[src/rtl/mipi_tx_frame_sched.sv]
// MIPI TX frame scheduler: arbitrates payload/confirmation requests and sequences
// PHY reset release, pattern-generator enable, frame counting and the inter-grant gap.
module mipi_tx_frame_sched #(
    parameter int unsigned RST_WAIT = 16,
    parameter int unsigned FRAMES   = 1,
    parameter int unsigned GAP      = 8
) (
    input  logic       tx_pixel_clk,
    input  logic       rst_n,
    input  logic       payload_req,
    input  logic       confirm_req,
    input  logic       vsync_in,
    output logic       phy_rstn,
    output logic       gen_en,
    output logic       sel_confirm,
    output logic       busy,
    output logic       done,
    output logic [7:0] drop_cnt,
    output logic [1:0] o_dbg_state
);

    typedef enum logic [1:0] {
        ST_IDLE = 2'd0,
        ST_WAKE = 2'd1,
        ST_SEND = 2'd2,
        ST_HOLD = 2'd3
    } state_t;

    localparam logic [7:0] L_WAIT_LAST  = 8'(RST_WAIT - 1);
    localparam logic [7:0] L_GAP_LAST   = 8'(GAP - 1);
    localparam logic [3:0] L_FRAME_LAST = 4'(FRAMES - 1);

    state_t      r_state;
    state_t      w_state_nxt;
    logic        r_pend_pay;
    logic        r_pend_cfm;
    logic        r_rr_cfm;
    logic        r_sel;
    logic        r_vs_prev;
    logic [7:0]  r_cyc;
    logic [3:0]  r_frm;

    logic        w_grant;
    logic        w_grant_cfm;
    logic        w_done;
    logic        w_vs_fall;
    logic        w_clr_pay;
    logic        w_clr_cfm;
    logic        w_drop_pay;
    logic        w_drop_cfm;
    logic [8:0]  w_drop_sum;

    assign w_vs_fall = r_vs_prev & ~vsync_in;

    always_comb begin
        w_state_nxt = r_state;
        w_grant     = 1'b0;
        w_grant_cfm = 1'b0;
        w_done      = 1'b0;
        case (r_state)
            ST_IDLE: begin
                if (r_pend_pay | r_pend_cfm) begin
                    w_grant     = 1'b1;
                    w_grant_cfm = r_pend_cfm & (~r_pend_pay | r_rr_cfm);
                    w_state_nxt = ST_WAKE;
                end
            end
            ST_WAKE: begin
                if (r_cyc == L_WAIT_LAST) w_state_nxt = ST_SEND;
            end
            ST_SEND: begin
                if (w_vs_fall && (r_frm == L_FRAME_LAST)) w_state_nxt = ST_HOLD;
            end
            ST_HOLD: begin
                if (r_cyc == L_GAP_LAST) begin
                    w_state_nxt = ST_IDLE;
                    w_done      = 1'b1;
                end
            end
            default: w_state_nxt = ST_IDLE;
        endcase
    end

    // Requests are one-cycle pulses with no back-pressure: a pulse either sets its
    // pending bit or, if that bit is already set and not being granted, is dropped.
    assign w_clr_pay  = w_grant & ~w_grant_cfm;
    assign w_clr_cfm  = w_grant &  w_grant_cfm;
    assign w_drop_pay = payload_req & r_pend_pay & ~w_clr_pay;
    assign w_drop_cfm = confirm_req & r_pend_cfm & ~w_clr_cfm;
    assign w_drop_sum = {1'b0, drop_cnt} + {8'd0, w_drop_pay} + {8'd0, w_drop_cfm};

    always_ff @(posedge tx_pixel_clk or negedge rst_n) begin
        if (!rst_n) begin
            r_state    <= ST_IDLE;
            r_pend_pay <= 1'b0;
            r_pend_cfm <= 1'b0;
            r_rr_cfm   <= 1'b1;
            r_sel      <= 1'b0;
            r_vs_prev  <= 1'b0;
            r_cyc      <= 8'd0;
            r_frm      <= 4'd0;
            drop_cnt   <= 8'd0;
        end else begin
            r_state    <= w_state_nxt;
            r_vs_prev  <= vsync_in;
            r_pend_pay <= (r_pend_pay & ~w_clr_pay) | payload_req;
            r_pend_cfm <= (r_pend_cfm & ~w_clr_cfm) | confirm_req;
            drop_cnt   <= w_drop_sum[8] ? 8'hFF : w_drop_sum[7:0];
            if (w_grant) begin
                r_sel    <= w_grant_cfm;
                r_rr_cfm <= ~w_grant_cfm;
            end
            if (w_state_nxt != r_state) begin
                r_cyc <= 8'd0;
                r_frm <= 4'd0;
            end else if (r_state == ST_WAKE || r_state == ST_HOLD) begin
                r_cyc <= r_cyc + 8'd1;
            end else if (r_state == ST_SEND && w_vs_fall) begin
                r_frm <= r_frm + 4'd1;
            end
        end
    end

    // The PHY is released in the grant cycle itself so WAKE sees it high from cycle one.
    assign phy_rstn    = (r_state != ST_IDLE) | w_grant;
    assign gen_en      = (r_state == ST_SEND);
    assign busy        = (r_state != ST_IDLE);
    assign done        = w_done;
    assign sel_confirm = r_sel;
    assign o_dbg_state = r_state;

endmodule

[config.mk]
export PLATFORM = ihp-sg13g2
export DESIGN_NAME = mipi_tx_frame_sched
export DESIGN_NICKNAME = d
export VERILOG_FILES = /design/src/rtl/mipi_tx_frame_sched.sv
export SDC_FILE = /design/constraint.sdc
export NUM_CORES = 1
export LEC_CHECK = 0
export BUFFER_PORTS_ARGS = -buffer_cell sg13g2_buf_4
export CAP_MARGIN = 25
export CORE_UTILIZATION = 40
export DETAILED_ROUTE_END_ITERATION = 6
export SLEW_MARGIN = 25
export SYNTH_ARGS = -nofsm -noshare
export SYNTH_HDL_FRONTEND = slang
export SYNTH_SLANG_ARGS = --single-unit
[constraint.sdc]
create_clock -name tx_pixel_clk -period 1.6 [get_ports tx_pixel_clk]
set_clock_uncertainty 0.05 [all_clocks]
set_input_delay 0.16 -clock tx_pixel_clk [delete_from_list [all_inputs] [get_ports tx_pixel_clk]]
set_output_delay 0.16 -clock tx_pixel_clk [all_outputs]
set_load 0.01 [all_outputs]
[ihp-sg13g2_excerpts/config.mk]
# Some lines of ihp-sg13g2/config.mk
# The design's config.mk overrides what is set with ?=.
export DONT_USE_CELLS += \
sg13g2_lgcp_1 \
sg13g2_sighold \
sg13g2_slgcp_1 \
sg13g2_dfrbp_2
export CORE_MARGIN ?= 17.5
export PLACE_DENSITY ?= 0.65
export MIN_ROUTING_LAYER    ?= Metal2
export MAX_ROUTING_LAYER    ?= Metal5
[ihp-sg13g2_excerpts/tech.lef]
# Some lines of ihp-sg13g2/lef/sg13g2_tech.lef
LAYER Metal1
  TYPE ROUTING ;
  DIRECTION HORIZONTAL ;
  PITCH 0.42 ;
  WIDTH 0.16 ;
END Metal1
LAYER Metal2
  TYPE ROUTING ;
  DIRECTION VERTICAL ;
  PITCH 0.48 ;
  WIDTH 0.20 ;
END Metal2
LAYER Metal3
  TYPE ROUTING ;
  DIRECTION HORIZONTAL ;
  PITCH 0.42 ;
  WIDTH 0.20 ;
END Metal3
LAYER Metal4
  TYPE ROUTING ;
  DIRECTION VERTICAL ;
  PITCH 0.48 ;
  WIDTH 0.20 ;
END Metal4
LAYER Metal5
  TYPE ROUTING ;
  DIRECTION HORIZONTAL ;
  PITCH 0.42 ;
  WIDTH 0.20 ;
END Metal5
# Some lines of ihp-sg13g2/lef/sg13g2_stdcell.lef
SITE CoreSite
  CLASS CORE ;
  SIZE 0.48 BY 3.78 ;
END CoreSite
[ihp-sg13g2_excerpts/setRC.tcl]
# Some lines of ihp-sg13g2/setRC.tcl
# kohm/um and pF/um, for estimates until the routed wires are extracted.
set_layer_rc -layer Metal2 -resistance 2.53519E-03 -capacitance 1.69121E-04
set_layer_rc -layer Metal3 -resistance 1.54329E-03 -capacitance 1.82832E-04
set_layer_rc -layer Metal4 -resistance 6.31424E-04 -capacitance 1.66454E-04
set_layer_rc -layer Metal5 -resistance 6.84051E-04 -capacitance 8.57431E-05
set_wire_rc -signal -resistance 2.07259E-03 -capacitance 1.73072E-04
set_wire_rc -clock -resistance 2.48603E-03 -capacitance 1.44812E-04
[ihp-sg13g2_excerpts/cells.lib]
/* An excerpt, not the whole library; the values are those that the flow read. Cells: for some kinds
   of gate, the type with the most instances after synthesis of run 1. Some cells of the worst setup
   path after synthesis of run 1 are included. Delay tables are given for some arcs of that path,
   cut to the rows and columns near its slews and loads. Where several tables fit an arc's edges,
   the slowest sets its delay; tables that set no delay on this path are left out. Other cells,
   attributes and tables are omitted. */
/* ihp-sg13g2/lib/sg13g2_stdcell_typ_1p20V_25C.lib */
library (sg13g2_stdcell_typ_1p20V_25C) {
  delay_model : table_lookup;
  capacitive_load_unit (1,pf);
  leakage_power_unit : "1pW";
  time_unit : "1ns";
  voltage_unit : "1V";
  nom_temperature : 25;
  nom_voltage : 1.2;
  operating_conditions (sg13g2_stdcell_typ_1p20V_25C) {
    process : 1;
    temperature : 25;
    voltage : 1.2;
  }
  lu_table_template (TIMING_DELAY_7x7ds1) {
    variable_1 : input_net_transition;
    variable_2 : total_output_net_capacitance;
  }
  cell (sg13g2_and3_2) {
    area : 12.7008;
    pin (X) {
      direction : "output";
      function : "(A*B*C)";
      timing () {
        related_pin : "C";
        timing_sense : positive_unate;
        timing_type : combinational;
        cell_rise (TIMING_DELAY_7x7ds1) {
          index_1 ("0.0186, 0.0966");
          index_2 ("0.001, 0.0468");
          values ( \
            "0.125011, 0.213921", \
            "0.155033, 0.24422" \
          );
        }
      }
    }
    pin (A) {
      direction : "input";
      capacitance : 0.00255446;
      rise_capacitance : 0.00255073;
      fall_capacitance : 0.00255819;
    }
    pin (B) {
      direction : "input";
      capacitance : 0.00252396;
      rise_capacitance : 0.00257083;
      fall_capacitance : 0.00247709;
    }
    pin (C) {
      direction : "input";
      capacitance : 0.00252784;
      rise_capacitance : 0.00258596;
      fall_capacitance : 0.00246972;
    }
  }
  cell (sg13g2_buf_4) {
    area : 14.5152;
    pin (X) {
      direction : "output";
      function : "A";
      timing () {
        related_pin : "A";
        timing_sense : positive_unate;
        timing_type : combinational;
        cell_rise (TIMING_DELAY_7x7ds1) {
          index_1 ("0.0186, 0.0966");
          index_2 ("0.001, 0.0936");
          values ( \
            "0.0708627, 0.146472", \
            "0.112562, 0.189354" \
          );
        }
      }
    }
    pin (A) {
      direction : "input";
      capacitance : 0.00370215;
      rise_capacitance : 0.0038592;
      fall_capacitance : 0.00354511;
    }
  }
  cell (sg13g2_dfrbpq_1) {
    area : 48.9888;
    cell_leakage_power : 510.516;
    pin (Q) {
      direction : "output";
      function : "IQ";
      timing () {
        related_pin : "CLK";
        timing_sense : non_unate;
        timing_type : rising_edge;
        cell_rise (TIMING_DELAY_7x7ds1) {
          index_1 ("0.0186, 0.0966");
          index_2 ("0.0234, 0.039, 0.0648");
          values ( \
            "0.221556, 0.264872, 0.336742", \
            "0.259702, 0.303134, 0.374646" \
          );
        }
      }
    }
    pin (CLK) {
      direction : "input";
      capacitance : 0.00276968;
      rise_capacitance : 0.00296935;
      fall_capacitance : 0.00253673;
    }
    pin (D) {
      direction : "input";
      capacitance : 0.00141962;
      rise_capacitance : 0.00140953;
      fall_capacitance : 0.00142972;
    }
    pin (RESET_B) {
      direction : "input";
      capacitance : 0.00508666;
      rise_capacitance : 0.00509659;
      fall_capacitance : 0.00507838;
    }
    ff (IQ,IQN) {
      clear : "RESET_B'";
      clocked_on : "CLK";
      next_state : "D";
    }
  }
  cell (sg13g2_mux2_1) {
    area : 18.144;
    pin (X) {
      direction : "output";
      function : "(!S*A0)+(S*A1)";
      timing () {
        related_pin : "S";
        timing_sense : negative_unate;
        timing_type : combinational;
        when : "(A0 * !A1)";
        cell_fall (TIMING_DELAY_7x7ds1) {
          index_1 ("0.0186, 0.0966, 0.174");
          index_2 ("0.001, 0.0234");
          values ( \
            "0.138607, 0.204684", \
            "0.171992, 0.237997", \
            "0.193266, 0.259153" \
          );
        }
      }
    }
    pin (A0) {
      direction : "input";
      capacitance : 0.00278055;
      rise_capacitance : 0.00282301;
      fall_capacitance : 0.00273808;
    }
    pin (A1) {
      direction : "input";
      capacitance : 0.00288461;
      rise_capacitance : 0.0029269;
      fall_capacitance : 0.00284232;
    }
    pin (S) {
      direction : "input";
      capacitance : 0.00505031;
      rise_capacitance : 0.00509659;
      fall_capacitance : 0.00500403;
    }
  }
  cell (sg13g2_nand2_1) {
    area : 7.2576;
    cell_leakage_power : 81.2456;
    pin (Y) {
      direction : "output";
      function : "!(A*B)";
    }
    pin (A) {
      direction : "input";
      capacitance : 0.00288593;
      rise_capacitance : 0.00292764;
      fall_capacitance : 0.00284422;
    }
    pin (B) {
      direction : "input";
      capacitance : 0.00297812;
      rise_capacitance : 0.00309603;
      fall_capacitance : 0.0028602;
    }
  }
  cell (sg13g2_nor2_2) {
    area : 10.8864;
    cell_leakage_power : 165.861;
    pin (Y) {
      direction : "output";
      function : "!(A+B)";
      timing () {
        related_pin : "A";
        timing_sense : negative_unate;
        timing_type : combinational;
        cell_fall (TIMING_DELAY_7x7ds1) {
          index_1 ("0.0186, 0.0966, 0.174");
          index_2 ("0.001, 0.0234, 0.039");
          values ( \
            "0.0236448, 0.0508169, 0.0683908", \
            "0.0488899, 0.091966, 0.11369", \
            "0.0630889, 0.119788, 0.147083" \
          );
        }
      }
    }
    pin (A) {
      direction : "input";
      capacitance : 0.00580332;
      rise_capacitance : 0.0057576;
      fall_capacitance : 0.00584904;
    }
    pin (B) {
      direction : "input";
      capacitance : 0.00560432;
      rise_capacitance : 0.00575112;
      fall_capacitance : 0.00545751;
    }
  }
  cell (sg13g2_o21ai_1) {
    area : 9.072;
    cell_leakage_power : 126.64;
    pin (Y) {
      direction : "output";
      function : "!((A1+A2)*B1)";
    }
    pin (A1) {
      direction : "input";
      capacitance : 0.00337155;
      rise_capacitance : 0.00346418;
      fall_capacitance : 0.00327892;
    }
    pin (A2) {
      direction : "input";
      capacitance : 0.0033406;
      rise_capacitance : 0.00352754;
      fall_capacitance : 0.00315366;
    }
    pin (B1) {
      direction : "input";
      capacitance : 0.00320963;
      rise_capacitance : 0.00329962;
      fall_capacitance : 0.00311964;
    }
  }
  cell (sg13g2_or3_1) {
    area : 12.7008;
    pin (X) {
      direction : "output";
      function : "(A+B+C)";
      timing () {
        related_pin : "B";
        timing_sense : positive_unate;
        timing_type : combinational;
        cell_rise (TIMING_DELAY_7x7ds1) {
          index_1 ("0.0186, 0.0966");
          index_2 ("0.001, 0.0234");
          values ( \
            "0.0619402, 0.128653", \
            "0.100845, 0.168181" \
          );
        }
      }
    }
    pin (A) {
      direction : "input";
      capacitance : 0.00259423;
      rise_capacitance : 0.00260481;
      fall_capacitance : 0.00258366;
    }
    pin (B) {
      direction : "input";
      capacitance : 0.00252763;
      rise_capacitance : 0.00256438;
      fall_capacitance : 0.00249088;
    }
    pin (C) {
      direction : "input";
      capacitance : 0.00240308;
      rise_capacitance : 0.00249939;
      fall_capacitance : 0.00230678;
    }
  }
}
## The excerpt's cells in the synthesized netlist of run 1

Instances and area:

| cell | count | area (sq um) |
|---|---|---|
| dfrbpq_1 | 27 | 1322.7 |
| nor2_2 | 14 | 152.4 |
| nand2_1 | 14 | 101.6 |
| o21ai_1 | 10 | 90.7 |
| mux2_1 | 5 | 90.7 |
| buf_4 | 1 | 14.5 |
| and3_2 | 1 | 12.7 |
| or3_1 | 1 | 12.7 |
| other types (24) | 73 | 821.9 |
| total | 146 | 2620.0 |

## Worst setup path after synthesis of run 1, arc by arc

No wires, ideal clock.

| launch | value |
|---|---|
| path kind | reg-to-reg |
| clock arrival at the launching flip-flop | 0.0000 ns |

Arc by arc:

| cell | arc | edge in and out | input transition (ns) | output load (pF) | arc delay (ns) |
|---|---|---|---|---|---|
| dfrbpq_1 | CLK -> Q | rise -> rise | 0.0000 | 0.0364 | 0.2486 |
| nor2_2 | A -> Y | rise -> fall | 0.1553 | 0.0145 | 0.0918 |
| nor3_2 | A -> Y | fall -> rise | 0.0604 | 0.0055 | 0.1036 |
| or3_1 | B -> X | rise -> rise | 0.0787 | 0.0039 | 0.1005 |
| buf_4 | A -> X | rise -> rise | 0.0292 | 0.0224 | 0.0941 |
| and3_2 | C -> X | rise -> rise | 0.0399 | 0.0112 | 0.1529 |
| mux2_1 | S -> X | rise -> fall | 0.0522 | 0.0014 | 0.1543 |

| end of the path | value |
|---|---|
| arrival | 0.9458 ns |
| required time | 1.4280 ns |
| setup slack | 0.4822 ns |

==> results.toml, run 1 <==
[setup_path]
cp.arrival_ns = 1.29
crit_end = "drop_cnt[3]$_DFF_PN0_"
critPathLaunch = "o_dbg_state[1]$_DFF_PN0_"
crit_path_start_kind = "flip-flop"
r2r_cells = 5
r2r-end = "drop_cnt[3]$_DFF_PN0_"
cp-end-kind = "flip-flop"
crit_type = "reg -> reg"
regToRegSetupSlack_ns = 0.34
r2r_start = "o_dbg_state[1]$_DFF_PN0_"
worstPathRequired_ns = 1.63
path_max_fanout = 8

[run_status]
status = "finished, final reports clean"

[detailed_routing]
drcViolationCount = 0
wl_metal3_um = 1780
metal4_length_um = 64
wl_metal2_um = 2070
top_layer_used = "Metal4"
wl_um = 3920
avgViaCountPerCell = 6.27
drtIter0Drc = 30
drtAntennaViolNets = 0
routedWlPerCell_um = 22.3
vias = 1104
dr.pass1.iters = 4

[logic_synthesis]
ys_seq_area_share_pct = 50.5
synth-simple-area-share_pct = 25.3
syn_area_um2 = 2620
synth_compound_area_share_pct = 8.72
netlist_instances = 146
synth_nets = 151
synth.area.mux_share_pct = 3.46
synth_comb_area_leader = "simple AND/OR/NAND/NOR gates"
ys_seq_elements = 27
synthXorXnorAreaFrac_pct = 7.20
yosysWarnings = 1
synthDistinctLibCells = 32
syn_avg_cell_area_um2 = 17.9

[placement]
io_buffers = 19
place_hpwl_um = 3060
gp_congestion = 0.488

[die]
row_count = 21
die_area_um2 = 13400
die_y_um = 116
taps = 0
chipWidth_um = 116
start_util_pct = 40.9
core_um2 = 6400
pin_count = 20

[hold_path]
hold_path.class = "in -> reg"

[cts]
clock-root-buffer = "buf_4"
cts_tree = "done"
numCtsBuffers = 5
cts_buffer_depth = 2
clkTransAtPathRegs_ns = 0.05
cts.sinks = 27
cts_resized = 0
htreeDepth = 2
clk-insertion-delay-late_ns = 0.20
postCtsSetupRepairBufs = 0

[power_and_ir_drop]
power.density_nw_per_um2 = 823
power_frac_seq_pct = 57.4
p_leak_nw = 229
vdd_drop_max_mv = 12.0
comb_power_share_pct = 32.2
p_total_mw = 2.45
switching_share_pct = 28.2
intPower_mw = 1.76
p_sw_mw = 0.691
p_clk_share_pct = 10.3

[sta]
fin_crit_sh_pct = 78.9
hold_viol = 0
slew_headroom_pct = 89.7
finalSetupViolCount = 0
finalSetupTns_ns = 0
max_freq_mhz = 792
fin_hold_ws_ns = 0.0759
fanout_violations = 0
worst_pin_slew_ns = 0.259
post-route-min-period_ns = 1.26
rsz0062_at_grt = "no"
drv_slew = 0

[global_route]
grt_pass1_vias = 1150
antenna_found_initial = 0
grt_first_pass_wirelength_um = 6650
grt_max_degree = 9
grt_overflow = 0
grt_use_total_pct = 4.35

[finish]
nets = 182
antenna_cells = 0
postLayoutCoreUtil_pct = 46.5
areaGrowthSynthToFinish_pct = 13.6
drive_gt1_share_pct = 26.1

[run]
max-cap-violations = 0
==> routing by layer <==
metal	vias up	GRT usage [%]
Metal4	0	0.105
Metal3	17	6.50
Metal5	-	0.0265
Metal2	502	11.4
Metal1	585	-
==> placed cells by master (no fill, tap or decap), types with 8 or more instances in the layout <==
cell type,Yosys,final
buf_1,0,8
dfrbpq_1,27,27
nor2_2,14,14
o21ai_1,10,10
buf_4,1,24
nand2_1,14,14
nand3_1,8,8
xor2_1,8,8
==> cell families (layout without fill, tap and decap cells) <==
| logic type | Yosys count | after routing |
|---|---|---|
| compound gates | 23 | 23 |
| xor+xnor | 13 | 13 |
| buf+inv | 12 | 42 |
| flops | 27 | 27 |
| mux | 5 | 5 |
| simple gates | 66 | 66 |
==> sequential cells by signal, indices dropped and copies added (netlist names) <==
register	count
r_vs_prev	1
o_dbg_state	2
r_frm	4
r_rr_cfm	1
sel_confirm	1
drop_cnt	8
r_cyc	8
r_pend_cfm	1
r_pend_pay	1
==> critical path, cell delays in order, from the launching register on <==
cell and delay (ns):
dfrbpq_1 0.25, nor2_2 0.21, a21oi_1 0.11, or3_1 0.24, and3_2 0.15, mux2_1 0.13
==> through the flow <==
step                      worst slack, ns  cell area [µm²]  cells
after floorplan                     0.482             2620    146
after global placement              0.382             2880    169
after detailed placement            0.348             2880    169
after CTS                           0.340             2960    175
after global routing                0.250             2980    176
final                               0.338             2980    176
==> power groups by stage <==
| stage | Sequential (mW) | Combinational [mW] | Clock (mW) |
|---|---|---|---|
| floorplan | 1.41 | 0.536 | 0 |
| global placement | 1.42 | 0.793 | 0 |
| detailed placement | 1.41 | 0.802 | 0 |
| CTS | 1.41 | 0.800 | 0.265 |
| global route | 1.44 | 0.875 | 0.293 |
| finish | 1.41 | 0.790 | 0.253 |
==> synthesized netlist by cell type <==
library cell  instances  area (µm²)
and3_1                1        12.7
nand2_1              14         102
nor3_2                2        32.7
dfrbpq_1             27        1320
and2_1                1        9.07
and3_2                1        12.7
nand2b_2              1        14.5
nor2b_1               3        27.2
buf_4                 1        14.5
nor4_2                1        21.8
nand2b_1              3        27.2
nand2_2               1        10.9
xnor2_1               5        72.6
buf_2                 1        9.07
nand3_1               8        72.6
inv_4                 2        21.8
xor2_1                8         116
or4_1                 1        14.5
inv_1                 6        32.7
nor3_1                2        18.1
nor4_1                1        10.9
nor2_2               14         152
and4_1                1        14.5
a21o_1                5        63.5
mux2_1                5        90.7
a22oi_1               1        10.8
or3_1                 1        12.7
buf_8                 2        47.2
o21ai_1              10        90.7
a21oi_1               7        63.5
nor2_1                3        21.8
nand4_1               7        76.2
==> timing repair <==
item,CTS,global route
endpoints found under the setup margin,0,0
endpoints found under the hold margin,0,1
hold buffers,0,1
==> cell type report <==
type,count,area (µm²)
clock buffers,5,72.6
clock inverters,1,5.44
fillers,385,3420
inverters,8,54.4
multi-input cells,107,1170
flip-flops and latches,27,1320
repair buffers,28,350
==> how the worst min path moves through the flow <==
stage / startpoint / end / slack (ns) / cells after the start
2_1_floorplan: vsync_in / r_vs_prev$_DFF_PN0_ / 0.14 / 0
3_3_place_gp: vsync_in / r_vs_prev$_DFF_PN0_ / 0.22 / 1
3_5_place_dp: vsync_in / r_vs_prev$_DFF_PN0_ / 0.22 / 1
4_1_cts: vsync_in / r_vs_prev$_DFF_PN0_ / 0.007 / 1
5_1_grt: confirm_req / r_pend_cfm$_DFF_PN0_ / 0.07 / 2
6_report: confirm_req / r_pend_cfm$_DFF_PN0_ / 0.08 / 2
Power figures use the tool's default switching activity.
==> run 2, diff against run 1 <==
==> constraint.sdc (replaced) <==
create_clock -name tx_pixel_clk -period 1.06 [get_ports tx_pixel_clk]
set_clock_uncertainty 0.05 [all_clocks]
set_input_delay 0.106 -clock tx_pixel_clk [delete_from_list [all_inputs] [get_ports tx_pixel_clk]]
set_output_delay 0.106 -clock tx_pixel_clk [all_outputs]
set_load 0.01 [all_outputs]
==> results.toml, run 2 (synthesis results as in run 1) <==
[run_status]
status = "complete, but fails checks"
violations = "negative setup slack"

[sta]
slew_headroom_pct = 91.4
fin_crit_sh_pct = 105
fin_hold_ws_ns = 0.0303
finalSetupViolCount = 12
fanout_violations = 0
worst_slack_ns = -0.0553
post-route-min-period_ns = 1.12
hold_viol = 0
drv_slew = 0
max_freq_mhz = 897
rsz0062_at_grt = "yes"
worst_pin_slew_ns = 0.217

[setup_path]
crit_type = "reg -> reg"
critPathMaxStageDelay_ns = 0.20
r2r_start = "o_dbg_state[0]$_DFF_PN0_"
slowest_stage = "dfrbpq_2"
regToRegSetupSlack_ns = -0.06
worstPathRequired_ns = 1.08
crit_chain = "buf_1 -> nand2b_2 -> nor4_2 -> buf_2 -> o21ai_1 -> xor2_1 -> nor2_2"
critPathLaunch = "o_dbg_state[0]$_DFF_PN0_"
path_max_fanout = 4
cp-end-kind = "flip-flop"
crit_path_start_kind = "flip-flop"
cp.arrival_ns = 1.14

[finish]
fill_cells = 377
areaGrowthSynthToFinish_pct = 31.2
final_common_cell = "buf_1"
antenna_cells = 0
drive_gt1_share_pct = 33.2
layout_common_cells = "42 x buf_1, 24 x buf_4, 19 x dfrbpq_1"
postLayoutCoreUtil_pct = 53.7
multiInputGateArea_um2 = 1220
top_regs = "drop_cnt (8), r_cyc (8), r_frm (4)"
nets = 224
seqCellArea_um2 = 1340

[die]
core_um2 = 6400
pin_count = 20
start_util_pct = 40.9
die_area_um2 = 13400
row_count = 21
taps = 0
die_y_um = 116
chipWidth_um = 116

[run]
max-cap-violations = 0

[power_and_ir_drop]
intPower_mw = 2.96
comb_power_share_pct = 39.6
p_total_mw = 4.14
vdd_drop_max_mv = 9.72
p_leak_nw = 203
power_frac_seq_pct = 50.4
power.density_nw_per_um2 = 1210
p_clk_share_pct = 9.9
p_sw_mw = 1.19
switching_share_pct = 28.6

[cts]
cts.sinks = 27
htreeDepth = 2
numCtsBuffers = 5
clkTransAtPathRegs_ns = 0.05
cts_tree = "done"
clock-root-buffer = "buf_4"
clk-insertion-delay-late_ns = 0.19
cts_buffer_depth = 2

[detailed_routing]
drcViolationCount = 0
wl_metal2_um = 2610
routedWlPerCell_um = 20.7
drtIter0Drc = 82
avgViaCountPerCell = 5.65
metal4_length_um = 105
dr.pass1.iters = 4
vias = 1243
wl_metal3_um = 1840
wl_um = 4560
drtAntennaViolNets = 0

[global_route]
antenna_found_initial = 0
grt_use_total_pct = 4.77
grt_first_pass_wirelength_um = 7330
grt_max_degree = 9
grt_overflow = 0
grt_pass1_vias = 1227

[hold_path]
hold_path.class = "in -> reg"
hold_start = "payload_req"

[placement]
place_hpwl_um = 3470
gp_congestion = 0.514
io_buffers = 19
run 2: stage by stage:
step | setup TNS [ns] | cell area [µm²] | cells | worst slack [ns]
after floorplan | -0.207 | 2630 | 146 | -0.0200
after global placement | 0 | 3110 | 199 | 0.00327
after detailed placement | -0.345 | 3110 | 199 | -0.0589
after CTS | -0.239 | 3310 | 216 | -0.0546
after global routing | -1.45 | 3440 | 220 | -0.123
final | -0.393 | 3440 | 220 | -0.0553
run 2: path summary, 6_finish.rpt:
| check | depth (start not counted) | to |
|---|---|---|
| max | 7 | r_cyc[7]$_DFFE_PN0P_ |
| min | 2 | r_pend_pay$_DFF_PN0_ |
| max reg2reg | 7 | r_cyc[7]$_DFFE_PN0P_ |
| min reg2reg | 2 | sel_confirm$_DFFE_PN0P_ |
| max in group asynchronous | 2 | r_cyc[3]$_DFFE_PN0P_ |
| min in group asynchronous | 1 | drop_cnt[3]$_DFF_PN0_ |
run 2: layer usage:
layer   vias up  track usage (%)  part of all wire (%)
Metal1      671                -                     -
Metal2      546             13.5                    57
Metal3       26             6.55                    40
Metal4        0                0                   2.3
Metal5        -                0                     0
run 2: worst max-delay path: cells and delay by family (launching register included):
kind,cells,cell delay [ns]
and+or+nand+nor,3,0.35
buffers and inverters,2,0.20
DFF,1,0.20
AOI/OAI and AO/OA,1,0.08
xor gates and xnor gates,1,0.12
run 2: timing repair:
action                                  in CTS  in global routing
resized for setup                            8                 18
setup buffers                                8                  6
pin swaps                                    7                 13
endpoints found under the setup margin      15                 22
hold endpoints to repair                     1                  0
hold buffers                                 1                  0
run 2: power by group through the flow:
stage / Clock [mW] / Combinational, mW / Sequential (mW)
after floorplan: 0 / 0.828 / 2.13
after detailed placement: 0 / 1.44 / 2.10
after CTS: 0.428 / 1.51 / 2.08
after global placement: 0 / 1.40 / 2.08
final: 0.412 / 1.64 / 2.09
after global routing: 0.466 / 1.80 / 2.13
run 2: cell type report:
cell class	count	area share, %
inverter	8	1.58
multi-input combinational	107	35.5
sequential	27	38.9
timing repair buffer	70	21.3
clock inverter	1	0.158
clock buffer	7	2.53
==> run 3, diff against run 2 <==
==> constraint.sdc (replaced) <==
create_clock -name tx_pixel_clk -period 1.1 [get_ports tx_pixel_clk]
set_clock_uncertainty 0.05 [all_clocks]
set_input_delay 0.11 -clock tx_pixel_clk [delete_from_list [all_inputs] [get_ports tx_pixel_clk]]
set_output_delay 0.11 -clock tx_pixel_clk [all_outputs]
set_load 0.01 [all_outputs]
==> results.toml, run 3 (synthesis results as in run 1) <==
[die]
row_count = 21
start_util_pct = 40.9
taps = 0
die_y_um = 116
die_area_um2 = 13400
chipWidth_um = 116
core_um2 = 6400
pin_count = 20

[sta]
finalSetupTns_ns = -0.0443
slew_headroom_pct = 90.6
fanout_violations = 0
fin_crit_sh_pct = 103
fin_hold_ws_ns = 0.0202
worst_slack_ns = -0.0280
rsz0062_at_grt = "yes"
drv_slew = 0
finalSetupViolCount = 3
hold_viol = 0
worst_pin_slew_ns = 0.235
max_freq_mhz = 887
post-route-min-period_ns = 1.13

[detailed_routing]
dr.pass1.iters = 4
routedWlPerCell_um = 22.1
wl_metal2_um = 2630
top_layer_used = "Metal4"
avgViaCountPerCell = 5.75
vias = 1271
wl_metal3_um = 2080
drcViolationCount = 0
metal4_length_um = 177
drtIter0Drc = 72
wl_um = 4890
drtAntennaViolNets = 0

[placement]
dpl.cell_count = 190
place_hpwl_um = 3380
gp_congestion = 0.491
placed_area_um2 = 3060
io_buffers = 19

[global_route]
grt_pass1_vias = 1213
antenna_found_initial = 0
grt_overflow = 0
grt_use_total_pct = 4.97
grt_first_pass_wirelength_um = 7520
grt_max_degree = 9

[hold_path]
min_path_cells = 2
hold_path.class = "in -> reg"
hold_start = "payload_req"

[finish]
antenna_cells = 0
fin_area_um2 = 3450
postLayoutCoreUtil_pct = 53.9
final_common_cell = "buf_1"
areaGrowthSynthToFinish_pct = 31.8
drive_gt1_share_pct = 33.0
final_cells = 221
layout_common_cells = "42 x buf_1, 24 x buf_4, 20 x dfrbpq_1"
top_regs = "drop_cnt (8), r_cyc (8), r_frm (4)"
nets = 225
fill_cells = 357

[setup_path]
regToRegSetupSlack_ns = -0.01
r2r_cells = 7
critPathLaunch = "o_dbg_state[0]$_DFF_PN0_"
worstPathRequired_ns = 0.94
path_max_fanout = 4
cp.arrival_ns = 0.97
r2r_start = "o_dbg_state[0]$_DFF_PN0_"
cp-end-kind = "output port"
crit_type = "reg -> out"
crit_path_start_kind = "flip-flop"

[power_and_ir_drop]
power.density_nw_per_um2 = 1170
switching_share_pct = 29.1
comb_power_share_pct = 40.2
p_sw_mw = 1.18
p_leak_nw = 207
p_clk_share_pct = 10.2
vdd_drop_max_mv = 13.0
intPower_mw = 2.86
power_frac_seq_pct = 49.6

[cts]
cts.sinks = 27
clkTransAtPathRegs_ns = 0.05
cts_tree = "done"
htreeDepth = 2
clock-root-buffer = "buf_4"
clk-insertion-delay-late_ns = 0.20
cts_buffer_depth = 2
numCtsBuffers = 5

[run_status]
violations = "negative setup slack"
status = "complete, but fails checks"

[run]
max-cap-violations = 0
==> run 3: power groups by stage <==
| stage | Combinational [mW] | Clock (mW) | Sequential (mW) |
|---|---|---|---|
| global route | 1.78 | 0.470 | 2.04 |
| finish | 1.63 | 0.411 | 2.00 |
| CTS | 1.44 | 0.426 | 2.00 |
| detailed placement | 1.38 | 0 | 2.02 |
| floorplan | 0.781 | 0 | 2.05 |
| global placement | 1.35 | 0 | 2.00 |
==> run 3: critical path, cell delays in order (launching register included) <==
cell and delay, ns:
dfrbpq_2 0.21, and4_1 0.20, nand2_2 0.08, buf_2 0.10
nor3_2 0.07, buf_4 0.12
==> run 3: metrics by stage <==
stage               worst slack [ns]  total power [mW]
global placement              0.0238              3.35
global route                 -0.0931              4.29
floorplan                     0.0162              2.83
detailed placement           -0.0110              3.39
finish                       -0.0280              4.04
CTS                         -0.00353              3.87
==> run 3: cell type report <==
class | instances | area (µm²) | share of cell area, %
inverters | 8 | 61.7 | 1.79
multi-input cells | 107 | 1220 | 35.4
repair buffers | 71 | 740 | 21.4
flip-flops and latches | 27 | 1340 | 38.7
clock inverters | 1 | 5.44 | 0.158
clock buffers | 7 | 87.1 | 2.52
==> run 3: worst paths after layout <==
check / to
worst min-delay path: r_pend_pay$_DFF_PN0_
max in group asynchronous: r_cyc[6]$_DFFE_PN0P_
min in group asynchronous: drop_cnt[1]$_DFF_PN0_
worst max register to register: r_cyc[5]$_DFFE_PN0P_
worst max-delay path: done
worst min register to register: sel_confirm$_DFFE_PN0P_
==> run 3: timing repair <==
item / 4_1_cts / 5_1_grt
resized for setup: 10 / 17
setup endpoints to repair: 16 / 21
pin swaps: 4 / 19
hold buffers: 1 / 0
setup buffers: 6 / 16
endpoints found under the hold margin: 1 / 0
==> run 3: per-layer routing <==
layer	up-vias	global-route usage (%)
Metal5	-	0
Metal4	0	0
Metal2	565	13.2
Metal1	672	-
Metal3	34	7.42
